### config.mk
export PLATFORM = ihp-sg13g2
export DESIGN_NAME = seq_ctrl
export DESIGN_NICKNAME = d
export VERILOG_FILES = /design/src/rtl/seq_ctrl_pkg.sv /design/src/rtl/seq_ctrl_decode.sv /design/src/rtl/seq_ctrl.sv
export SDC_FILE = /design/constraint.sdc
export NUM_CORES = 1
export LEC_CHECK = 0
export BUFFER_PORTS_ARGS = -buffer_cell sg13g2_buf_2
export CAP_MARGIN = 15
export CELL_PAD_IN_SITES_DETAIL_PLACEMENT = 2
export CELL_PAD_IN_SITES_GLOBAL_PLACEMENT = 2
export CORE_MARGIN = 20
export CORE_UTILIZATION = 31
export CTS_CLUSTER_SIZE = 4
export DETAILED_ROUTE_END_ITERATION = 7
export PLACE_DENSITY = 0.88
export SLEW_MARGIN = 40
export SYNTH_ARGS = -nofsm -noshare
export SYNTH_HDL_FRONTEND = slang
export SYNTH_SLANG_ARGS = --single-unit
### constraint.sdc
create_clock -name CLK -period 1.35 [get_ports CLK]
set_input_delay 0.0675 -clock CLK [delete_from_list [all_inputs] [get_ports CLK]]
set_output_delay 0.0675 -clock CLK [all_outputs]
set_load 0.005 [all_outputs]
### src/rtl/seq_ctrl_pkg.sv
// seq_ctrl shared definitions: one-hot phase encoding, opcode field and
// opcode values, rd field position.
package seq_ctrl_pkg;

  typedef enum logic [3:0] {
    PH0 = 4'b0001,
    PH1 = 4'b0010,
    PH2 = 4'b0100,
    PH3 = 4'b1000
  } ph_e;

  localparam int OPC_MSB = 15;
  localparam int OPC_LSB = 12;
  localparam int RD_LSB  = 8;

  localparam logic [3:0] OP_ADD = 4'h1;
  localparam logic [3:0] OP_LI  = 4'h2;
  localparam logic [3:0] OP_B   = 4'h3;
  localparam logic [3:0] OP_BNZ = 4'h4;
  localparam logic [3:0] OP_SGT = 4'h5;
  localparam logic [3:0] OP_MLT = 4'h6;
  localparam logic [3:0] OP_HLT = 4'hF;

  function automatic logic [3:0] opcode_of(input logic [15:0] instr);
    return instr[OPC_MSB:OPC_LSB];
  endfunction

endpackage

### src/rtl/seq_ctrl_decode.sv
// seq_decode: combinational instruction classifier shared by the sequencer
// and the register file. Unlisted opcodes decode to NOP (all flags low).
module seq_decode
  import seq_ctrl_pkg::*;
(
  input  logic [15:0] ir,
  output logic        is_wr,
  output logic        is_br,
  output logic        is_hlt
);

  // Only the opcode field matters for classification.
  logic unused_ir_low;
  assign unused_ir_low = ^ir[OPC_LSB-1:0];

  // Map opcode to its class.
  always_comb begin
    is_wr  = 1'b0;
    is_br  = 1'b0;
    is_hlt = 1'b0;
    case (opcode_of(ir))
      OP_ADD, OP_LI, OP_SGT, OP_MLT: is_wr  = 1'b1;
      OP_B, OP_BNZ:                  is_br  = 1'b1;
      OP_HLT:                        is_hlt = 1'b1;
      default: ;
    endcase
  end

endmodule

### src/rtl/seq_ctrl.sv
// seq_ctrl: four-phase instruction sequencer feeding the ALU.
// Optional build macro SEQ_SINGLE_STEP_EN adds a `step` input; each
// instruction then waits in an idle PH0 until a step pulse starts its fetch.
//
// state | meaning
// PH0   | fetch: request imem at pc until ack (idle when imem_req is low)
// PH1   | decode / register read
// PH2   | execute; write-class instructions arm rf_we for PH3
// PH3   | writeback: branch loads pc from q; HLT parks here forever
module seq_ctrl
  import seq_ctrl_pkg::*;
#(
  parameter logic [15:0] RESET_PC = 16'h0000,
  parameter int          RF_AW    = 3
) (
  input  logic             CLK,
  input  logic             RSTN,
`ifdef SEQ_SINGLE_STEP_EN
  input  logic             step,
`endif
  output logic             imem_req,
  output logic [15:0]      imem_addr,
  input  logic             imem_ack,
  input  logic [15:0]      imem_rdata,
  input  logic [15:0]      q,
  output logic [15:0]      ir,
  output logic [15:0]      pc,
  output logic [3:0]       ph,
  output logic             rf_we,
  output logic [RF_AW-1:0] rf_wa,
  output logic             halted
);

  ph_e              ph_q, ph_d;
  logic [15:0]      pc_q, pc_d;
  logic [15:0]      ir_q, ir_d;
  logic             req_q, req_d;
  logic             rf_we_q, rf_we_d;
  logic [RF_AW-1:0] rf_wa_q, rf_wa_d;
  logic             halted_q, halted_d;

  logic is_wr, is_br, is_hlt;
  logic idle_go;
  logic wb_refetch;

`ifdef SEQ_SINGLE_STEP_EN
  assign idle_go    = step;
  assign wb_refetch = 1'b0;
`else
  assign idle_go    = 1'b1;
  assign wb_refetch = 1'b1;
`endif

  seq_decode u_decode (
    .ir     (ir_q),
    .is_wr  (is_wr),
    .is_br  (is_br),
    .is_hlt (is_hlt)
  );

  // Next-state computation for the phase machine and its registered outputs.
  always_comb begin
    ph_d     = ph_q;
    pc_d     = pc_q;
    ir_d     = ir_q;
    req_d    = req_q;
    rf_we_d  = rf_we_q;
    rf_wa_d  = rf_wa_q;
    halted_d = halted_q;
    case (ph_q)
      PH0: begin
        if (!req_q) begin
          req_d = idle_go;
        end else if (imem_ack) begin
          ir_d  = imem_rdata;
          pc_d  = pc_q + 16'd1;
          req_d = 1'b0;
          ph_d  = PH1;
        end
      end
      PH1: ph_d = PH2;
      PH2: begin
        ph_d = PH3;
        if (is_wr) begin
          rf_we_d = 1'b1;
          rf_wa_d = ir_q[RD_LSB +: RF_AW];
        end
      end
      PH3: begin
        rf_we_d = 1'b0;
        if (is_hlt) begin
          halted_d = 1'b1;
        end else begin
          if (is_br) pc_d = q;
          ph_d  = PH0;
          req_d = wb_refetch;
        end
      end
      default: ph_d = PH0;
    endcase
  end

  // Phase machine registers; reset drops any outstanding request at once.
  always_ff @(posedge CLK or negedge RSTN) begin
    if (!RSTN) begin
      ph_q     <= PH0;
      pc_q     <= RESET_PC;
      ir_q     <= 16'h0000;
      req_q    <= 1'b0;
      rf_we_q  <= 1'b0;
      rf_wa_q  <= '0;
      halted_q <= 1'b0;
    end else begin
      ph_q     <= ph_d;
      pc_q     <= pc_d;
      ir_q     <= ir_d;
      req_q    <= req_d;
      rf_we_q  <= rf_we_d;
      rf_wa_q  <= rf_wa_d;
      halted_q <= halted_d;
    end
  end

  assign ph        = ph_q;
  assign pc        = pc_q;
  assign ir        = ir_q;
  assign imem_req  = req_q;
  assign imem_addr = pc_q;
  assign rf_we     = rf_we_q;
  assign rf_wa     = rf_wa_q;
  assign halted    = halted_q;

endmodule

==> reports/results.tsv, run 1 <==
metric	value	unit
status	complete, no violations	
busiest_layer	Metal2	
drv_fanout	0	
max_freq	0.7732	GHz
synth_top_cell_area_share	53.70	%
wl_per_cell	31.91	µm
avgSynthCellArea	17.74	µm²
critPathSlowestCell	dfrbpq_1	
crit_path_cell_trace	and2_1 > nand3b_1 > o21ai_1 > buf_2 > buf_2 > o21ai_1 > a21oi_1	
synth_comb_area_leader	simple AND/OR/NAND/NOR gates	
coreArea	11740	µm²
cp-end-kind	flop	
fin_crit	1293	ps
start_util	32.65	%
hp-class	in -> reg	
io_buffer_count	92	
cts_sinks	42	
dieHeight	151.2	µm
cts.clk_slew.worst_paths	50	ps
final_nets	360	
gp_congestion	0.5141	
clock_skew	5.431	ps
r2r-end	imem_addr[0]	
ir_drop	7.446	mV
clk_latency	230	ps
htree_levels	3	
arrival	1380	ps
numCtsBuffers	9	
drt_first_pass_iters	4	
synth_simple_gate_area_share	16.67	%
r2r_slack	60	ps
min_to	ir[11]	
ant_nets	0	
path_buf_inv	2	
powerDensity	913.9	nW/µm²
overflow	0	
route.detailed.drc	0	
hpwlAfterDp	8514	µm
dieArea	22860	µm²
synth_nets	251	
place_area	4681	µm²
worst_pin_slew	360.3	ps
synth_xor_area_share	0.7576	%
hold_viol	0	
max-slew-margin-rel	85.63	%
startpoint_type	flop	
grtUsagemetal2	17.09	%
synthFlopType	dfrbpq_1	
critical-path-top-delay-family	compound AO/OA/AOI/OAI gates	
crit_type	reg -> reg	
wirelength	10500	µm
grt_pass1_vias	2189	
initialDrtViolationCount	79	
crit_fanout	8	
vias	1905	
instances_no_fill	329	
yosysUniqueCellTypes	32	
muxShareOfSynthArea	8.997	%
hold_start	imem_rdata[11]	
rows	28	
root_buffer	buf_4	
finalSetupViolCount	0	
grt_pass1_wl	15880	µm
netlist_area	3832	µm²
grt_max_degree	9	
use_metal4	0	%
setup_tns	0	ps
synth_most_common_cell	dfrbpq_1	
yosysWarnings	1	
syn_to_final_growth	27.37	%
rsz0062_at_grt	yes	
cts_tree	done	
via_per_inst	5.790	
crit_required	1440	ps
synth_area_leaders	dfrbpq_1, mux2_1, o21ai_1, buf_1, nand3_1	
stdcell_area	4881	µm²
synth-seq-cells	42	
fin_util	41.59	%
synthCells	216	
whs_path_depth	2	
critPathMaxStageDelay	260	ps
taps	0	
fin_crit_sh	95.80	%
synth-compound-area-share	12.78	%
r2r_cells	7	
ys_top_cells_by_count	dfrbpq_1, o21ai_1, buf_1	
leakage	448.3	nW
grtUsagemetal3	9.362	%
io_pins	93	
antenna_found_initial	0	
dp.cells	312	
cap_violations	0	
cts.path.max_buffers	2	
holdWs	30.47	ps
drive_gt1_share	34.65	%
synth_top_cell_by_area	dfrbpq_1	
dieWidth	151.2	µm
grt.total_usage	6.389	%
antenna_cells	0	
rr_startpoint	ph[3]	
slew_violations	0	
ys_seq_area_share	53.70	%
-- stage by stage --
step,setup slack (ps),total power [W]
finish,56.72,0.004461
global route,-45.89,0.004723
CTS,7.643,0.004525
detailed placement,20.77,0.003942
global placement,170.6,0.003842
floorplan,209.2,0.003215
-- kinds of logic (layout without fill, tap and decap cells) --
| group | after synthesis | in the layout |
|---|---|---|
| muxes | 19 | 19 |
| and+or+nand+nor | 67 | 67 |
| DFF | 42 | 42 |
| xor gates and xnor gates | 2 | 2 |
| buffers and inverters | 36 | 149 |
| AOI/OAI and AO/OA | 50 | 50 |
-- how the worst max path moves through the flow --
stage / from / end / slack [ps] / depth (start not counted)
finish: ph[3] / imem_addr[0] / 60 / 7
global route: ph[3] / imem_addr[0] / -50 / 8
CTS: ph[3] / imem_addr[0] / 8 / 7
detailed placement: ph[2] / imem_addr[0] / 20 / 7
global placement: ph[2] / imem_addr[1] / 170 / 7
floorplan: imem_addr[2] / imem_addr[15] / 210 / 5
-- power by group --
part	internal (W)	switching (W)
clock	0.000258	0.000295
combinational	0.000724	0.000654
sequential	0.00230	0.000230
-- cell usage in the layout (no fill, tap or decap) --
master,instances
buf_2,99
dfrbpq_1,42
o21ai_1,23
buf_1,21
mux2_1,19
inv_1,16
nand3_1,16
a21oi_1,15
buf_4,11
nor2_1,10
nand2_1,10
nand4_1,9
a21o_1,6
a22oi_1,5
nor3_1,4
and2_1,3
xnor2_1,2
nor4_1,2
or2_1,2
and3_1,2
nor2_2,1
inv_2,1
nor2b_1,1
nand3b_1,1
nor4_2,1
a221oi_1,1
nor3_2,1
or4_1,1
or3_1,1
and4_1,1
nand2b_1,1
dlygate4sd3_1,1
-- sequential cells by signal (all words and copies together) (netlist names) --
register	count
halted	1
imem_addr	16
imem_req	1
ir	16
ph	4
rf_wa	3
rf_we	1
-- layout make-up --
type | count | area [µm²]
Inverter | 11 | 61.69
Timing Repair Buffer | 123 | 1096
Sequential cell | 42 | 2058
Multi-Input combinational cell | 138 | 1502
Fill cell | 784 | 6855
Clock buffer | 9 | 130.6
Clock inverter | 6 | 32.66
-- per-layer routing --
layer,vias up,wire (µm)
Metal1,1012,-
Metal2,886,6042
Metal3,7,4397
Metal4,0,59
Metal5,-,0
-- repair_timing --
action / 4_1_cts / 5_1_grt
setup buffers: 1 / 0
gates resized for setup: 0 / 3
endpoints found under the setup margin: 9 / 9
hold buffers: 0 / 1
hold endpoints to repair: 0 / 1
pin swaps: 1 / 0
(Power assumes the default switching activity.)
==> run 2: changes to the inputs <==
Settings changed: ABC_AREA from default to 0, CAP_MARGIN 15 to 40, SYNTH_HIERARCHICAL from default to 1.
==> run 2 against run 1 <==
- maximum frequency grew 2.1%
- worst hold slack worse by 1.7 ps
- sequential cell count is the same
- highest routed layer unchanged
- register-to-register slack improved by 30 ps
- critical endpoint is now ir[14]
- routed wire length fell by 2.6%
==> reports/results.tsv, run 2 <==
metric	value	unit	change
comb_power_share	32.0	%	+1.1 points
dieHeight	150.9	µm	-0.16%
coreArea	11680	µm²	-0.43%
intPower	0.003409	W	+3.9%
avgSynthCellArea	17.67	µm²	-0.43%
powerDensity	925.4	nW/µm²	+1.3%
dp.cells	315		+0.96%
taps	0		unchanged
wl_per_cell	30.60	µm	-4.1%
r2r_cells	5		-2
initialDrtViolationCount	46		-42%
grt_pass1_vias	2165		-1.1%
yosysUniqueCellTypes	28		-13%
max_freq	0.7892	GHz	+2.1%
max-slew-margin-rel	85.48	%	-0.15 points
ir_drop	8.513	mV	+14%
hold_viol	0		unchanged
vias	1889		-0.84%
r2r-end	ir[14]		
slew_violations	0		unchanged
ys_seq_area_share	53.93	%	+0.23 points
arrival	1380	ps	about the same
min_to	imem_addr[15]		
finalSetupViolCount	0		unchanged
dieWidth	150.9	µm	-0.16%
synth_most_common_cell	dfrbpq_1		
clock_skew	3.839	ps	-1.593 ps
dr_wl_metal4	75	µm	+27%
start_util	32.66	%	about the same
dieArea	22780	µm²	-0.31%
yosysWarnings	4		+3
holdBufCountCts	0		unchanged
top_layer	Metal4		
place_area	4732	µm²	+1.1%
drv_fanout	0		unchanged
grt_max_degree	9		unchanged
whs_path_depth	3		+1
crit_fanout	8		unchanged
setup_ws	82.95	ps	+26.22 ps
cts_tree	done		
hp-class	in -> reg		
stdcell_area	4955	µm²	+1.5%
grt_pass1_wl	14980	µm	-5.6%
io_pins	93		unchanged
synthFlopType	dfrbpq_1		
cts.path.max_buffers	2		unchanged
synth-seq-cells	42		unchanged
pre_cts_ws	-19.04	ps	-39.81 ps
total_power	0.004586	W	+2.8%
ant_nets	0		unchanged
synth_area_leaders	dfrbpq_1, mux2_1, o21ai_1, buf_1, a21oi_1		
via_per_inst	5.656		-2.3%
rr_startpoint	ph[3]		
gp_congestion	0.5599		+8.9%
overflow	0		unchanged
route.detailed.drc	0		unchanged
cp-end-kind	flop		
ys_top_cells_by_count	dfrbpq_1, o21ai_1, buf_1		
hold_start	q[15]		
setup_tns	0	ps	unchanged
layout_commonest_cell	buf_2		
leakage	437.6	nW	-2.4%
netlist_area	3816	µm²	-0.43%
rows	28		unchanged
synth_top_cell_by_area	dfrbpq_1		
switching_share	25.64	%	-0.78 points
numCtsBuffers	9		unchanged
synth_nets	251		unchanged
grt.total_usage	6.052	%	-0.34 points
synthCells	216		unchanged
hpwlAfterDp	8269	µm	-2.9%
crit_type	reg -> reg		
final_nets	365		+1.4%
instances_no_fill	334		+1.5%
switchingPower	0.001176	W	-0.24%
rsz0062_at_grt	yes		
cap_violations	0		unchanged
antenna_cells	0		unchanged
htree_levels	3		unchanged
clkPwrFrac	12.2	%	-0.2 points
cts_sinks	42		unchanged
io_buffer_count	92		unchanged
metal3WireLength	4464	µm	+1.5%
startpoint_type	flop		
drt_first_pass_iters	4		unchanged
drive_gt1_share	34.73	%	+0.080 points
layout_common_cells	buf_2, dfrbpq_1, buf_1		
root_buffer	buf_4		
fin_crit	1267	ps	-26.22 ps
syn_to_final_growth	29.86	%	
synth_top_cell_area_share	53.93	%	+0.23 points
crit_required	1460	ps	+20 ps
r2r_slack	80	ps	+30 ps
worst_pin_slew	364.2	ps	+3.840 ps
clk_latency	230	ps	about the same
status	complete, no violations		
cts.clk_slew.worst_paths	50	ps	about the same
antenna_found_initial	0		unchanged
fin_crit_sh	93.86	%	-1.9 points
metal2_length	5683	µm	-5.9%
wirelength	10220	µm	-2.6%
pwr-share-seq	55.9	%	-0.8 points
[run 2: cell types whose count changed in the layout (fill, tap and decap cells not counted), moves of 3 or more]
| cell | previous run | this run |
|---|---|---|
| buf_8 | 0 | 4 |
| buf_2 | 99 | 95 |
| nand4_1 | 9 | 6 |
| and4_1 | 1 | 4 |
| buf_1 | 21 | 30 |
| nand3_1 | 16 | 7 |
| nand2b_1 | 1 | 4 |
[run 2: logic make-up after synthesis]
family                 after synthesis  synth area share (%)
flip-flops                          42                 53.93
AND/OR/NAND/NOR                     63                 15.41
buffers and inverters               37                 7.181
XOR/XNOR                             1                0.3804
AO/OA/AOI/OAI                       54                 14.07
multiplexers                        19                 9.035
[run 2: how the worst max path moves through the flow]
stage / start / to / slack [ps] / cells past startpoint
6_report: ph[3] / ir[14] / 80 / 5
5_1_grt: ir[12] / imem_addr[11] / -20 / 10
3_5_place_dp: ir[12] / imem_addr[1] / -20 / 10
4_1_cts: ir[12] / imem_addr[1] / 40 / 10
3_3_place_gp: ir[12] / imem_addr[1] / 120 / 10
2_1_floorplan: ir[12] / imem_addr[13] / 170 / 9
[run 2: area by class of cell]
| type | instances | area (µm²) |
|---|---|---|
| clock inverters | 6 | 32.66 |
| fillers | 798 | 6730 |
| clock buffers | 9 | 130.6 |
| multi-input cells | 137 | 1497 |
| flip-flops and latches | 42 | 2061 |
| repair buffers | 129 | 1174 |
| inverters | 11 | 59.88 |
[run 2: per-stage QoR]
| stage | util (%) | hold slack [ps] |
|---|---|---|
| floorplan | - | 164.5 |
| global placement | 40.50 | 255.6 |
| detailed placement | 40.50 | 260.5 |
| CTS | 42.02 | 14.61 |
| global route | 42.41 | 4.073 |
| finish | 42.41 | 28.78 |
[run 2: power by group through the flow]
stage / combinational, W / clock (W) / sequential, W
6_report: 0.00147 / 0.000558 / 0.00256
5_1_grt: 0.00163 / 0.000612 / 0.00260
4_1_cts: 0.00146 / 0.000572 / 0.00256
3_5_place_dp: 0.00145 / 0 / 0.00257
3_3_place_gp: 0.00140 / 0 / 0.00255
2_1_floorplan: 0.000684 / 0 / 0.00257
[run 2: metal layers]
layer / GRT usage [%] / vias up
Metal2: 15.15 / 862
Metal1: - / 1013
Metal4: 0 / 0
Metal5: 0 / -
Metal3: 9.678 / 14
[run 2: timing repair]
action | CTS | global route
resized for setup | 0 | 6
pin swaps | 0 | 2
setup endpoints to repair | 11 | 12
setup buffers | 2 | 2
[run 2: critical path: stages, from the launching register on]
cell and delay, ps:
dfrbpq_1 230, nor2_1 100, and4_1 260, buf_1 190
buf_2 190, mux2_1 180
==> run 3: changes to the inputs <==
Settings changed: CAP_MARGIN 40 to default, CELL_PAD_IN_SITES_DETAIL_PLACEMENT 2 to 0, CELL_PAD_IN_SITES_GLOBAL_PLACEMENT 2 to 1, CORE_UTILIZATION 31 to 35, PLACE_DENSITY 0.88 to 0.82, RECOVER_POWER from default to 50.
==> run 3 against run 2 <==
- maximum frequency up 1.9%
- clock power shrank 3%
- sequential share of layout area increased by 0.54 points
- register-to-register slack better by 20 ps
- sequential cell count is the same
- clock-buffer cell count stayed put
- utilization is 5.3 points higher
- sequential power barely moved
- combinational power decreased by 14%
- cell count fell by 0.60%
==> reports/results.tsv, run 3 (synthesis gave the netlist of run 2 again) <==
metric	value	unit	change
cap_violations	0		unchanged
comb_power_share	28.8	%	-3.2 points
crit_fanout	7		-1
hpwlAfterDp	7090	µm	-14%
cts_tree	done		
wirelength	8915	µm	-13%
status	complete, no violations		
io_pins	93		unchanged
fill_cells	622		-22%
clk_latency	230	ps	about the same
dieWidth	144.4	µm	-4.3%
crit_type	reg -> reg		
ir_drop	6.586	mV	-23%
r2r_slack	110	ps	+20 ps
dieArea	20850	µm²	-8.5%
cts.path.max_buffers	2		unchanged
initialDrtViolationCount	66		+43%
crit_required	1460	ps	about the same
grt_pass1_vias	1952		-9.8%
start_util	37.27	%	+4.6 points
cp-end-kind	flop		
max_freq	0.8042	GHz	+1.9%
hold_viol	0		unchanged
cts_sinks	42		unchanged
via_per_inst	5.714		+1.0%
holdWs	20.61	ps	-8.165 ps
worst_pin_slew	307.6	ps	-56.53 ps
rsz0062_at_grt	yes		
wl_per_cell	26.85	µm	-12%
taps	0		unchanged
intPower	0.003288	W	-3.6%
grt_max_degree	9		unchanged
finalSetupViolCount	0		unchanged
syn_to_final_growth	27.96	%	
gp_congestion	0.5535		-1.1%
cts.clk_slew.worst_paths	50	ps	about the same
overflow	0		unchanged
arrival	1350	ps	-30 ps
leakage	358.8	nW	-18%
fin_crit_sh	92.11	%	-1.7 points
io_buffer_count	92		unchanged
slew_violations	0		unchanged
ant_nets	0		unchanged
multi_input_area	1490	µm²	-0.49%
fin_crit	1244	ps	-23.53 ps
register_area	2058	µm²	-0.18%
final_nets	363		-0.55%
drt_first_pass_iters	4		unchanged
hp-class	in -> reg		
grt.total_usage	5.760	%	-0.29 points
root_buffer	buf_4		
clkPwrFrac	12.4	%	+0.2 points
switchingPower	0.001090	W	-7.3%
fin_util	47.70	%	+5.3 points
max-slew-margin-rel	87.73	%	+2.3 points
antenna_found_initial	0		unchanged
antenna_cells	0		unchanged
drive_gt1_share	25.30	%	-9.4 points
htree_levels	3		unchanged
numCtsBuffers	9		unchanged
rows	26		-7.1%
total_power	0.004378	W	-4.5%
vias	1897		+0.42%
coreArea	10240	µm²	-12%
pwr-share-seq	58.8	%	+2.9 points
powerDensity	896.7	nW/µm²	-3.1%
dieHeight	144.4	µm	-4.3%
route.detailed.drc	0		unchanged
startpoint_type	flop		
drv_fanout	0		unchanged
switching_share	24.90	%	-0.74 points
layout_commonest_cell	buf_2		
layout_common_cells	buf_2, buf_1, dfrbpq_1		
clock_skew	3.347	ps	-0.4916 ps
grt_pass1_wl	13140	µm	-12%
run 3: cell count changes in the layout (fill, tap and decap cells not counted), sizes merged:
cell,delta
buf,-6
dlygate4sd3,+4
run 3: power by group through the flow:
stage | Combinational, W | Clock [W] | Sequential (W)
final | 0.00126 | 0.000542 | 0.00257
after global routing | 0.00140 | 0.000604 | 0.00263
after CTS | 0.00133 | 0.000560 | 0.00258
after detailed placement | 0.00133 | 0 | 0.00260
after global placement | 0.00131 | 0 | 0.00258
after floorplan | 0.000684 | 0 | 0.00257
run 3: through the flow:
stage / setup WS (ps) / area, µm² / cells / setup TNS [ps]
2_1_floorplan: 166.3 / 3816 / 216 / 0
4_1_cts: 27.19 / 4850 / 328 / 0
3_3_place_gp: 104.5 / 4687 / 313 / 0
6_report: 106.5 / 4883 / 332 / 0
3_5_place_dp: 45.69 / 4687 / 313 / 0
5_1_grt: -4.783 / 4883 / 332 / -7.168
run 3: area by class of cell:
| class | instances | area share [%] |
|---|---|---|
| clock inverter | 6 | 0.6689 |
| timing repair buffer | 127 | 22.78 |
| sequential | 42 | 42.14 |
| inverter | 11 | 1.226 |
| multi-input combinational | 137 | 30.51 |
| clock buffer | 9 | 2.676 |
run 3: path summary, 6_finish.rpt:
kind / end / startpoint / cells after the start
setup reg to reg: imem_addr[13] / imem_addr[2] / 4
hold reg to reg: halted / halted / 1
setup / recovery: imem_addr[13] / imem_addr[2] / 4
min in group asynchronous: ir[8] / RSTN / 1
max in group asynchronous: ir[14] / RSTN / 2
hold / removal: ir[1] / imem_rdata[1] / 2
run 3: what timing repair did:
action / in CTS / in global routing
endpoints found under the hold margin: 0 / 4
setup buffers: 0 / 0
hold buffers: 0 / 4
gates resized for setup: 0 / 5
setup endpoints to repair: 0 / 13
run 3: layer usage:
metal	part of all wire [%]	wire length [µm]	GRT usage, %	vias up
Metal5	0	0	0	-
Metal4	1.7	156	0.1315	0
Metal3	50	4423	10.16	33
Metal2	49	4335	13.06	852
Metal1	-	-	-	1012
run 3: worst max-delay path, cell delays in order (launching register included):
cell	delay, ps
dfrbpq_1	240
nand4_1	270
nor4_1	330
and4_1	230
a221oi_1	40
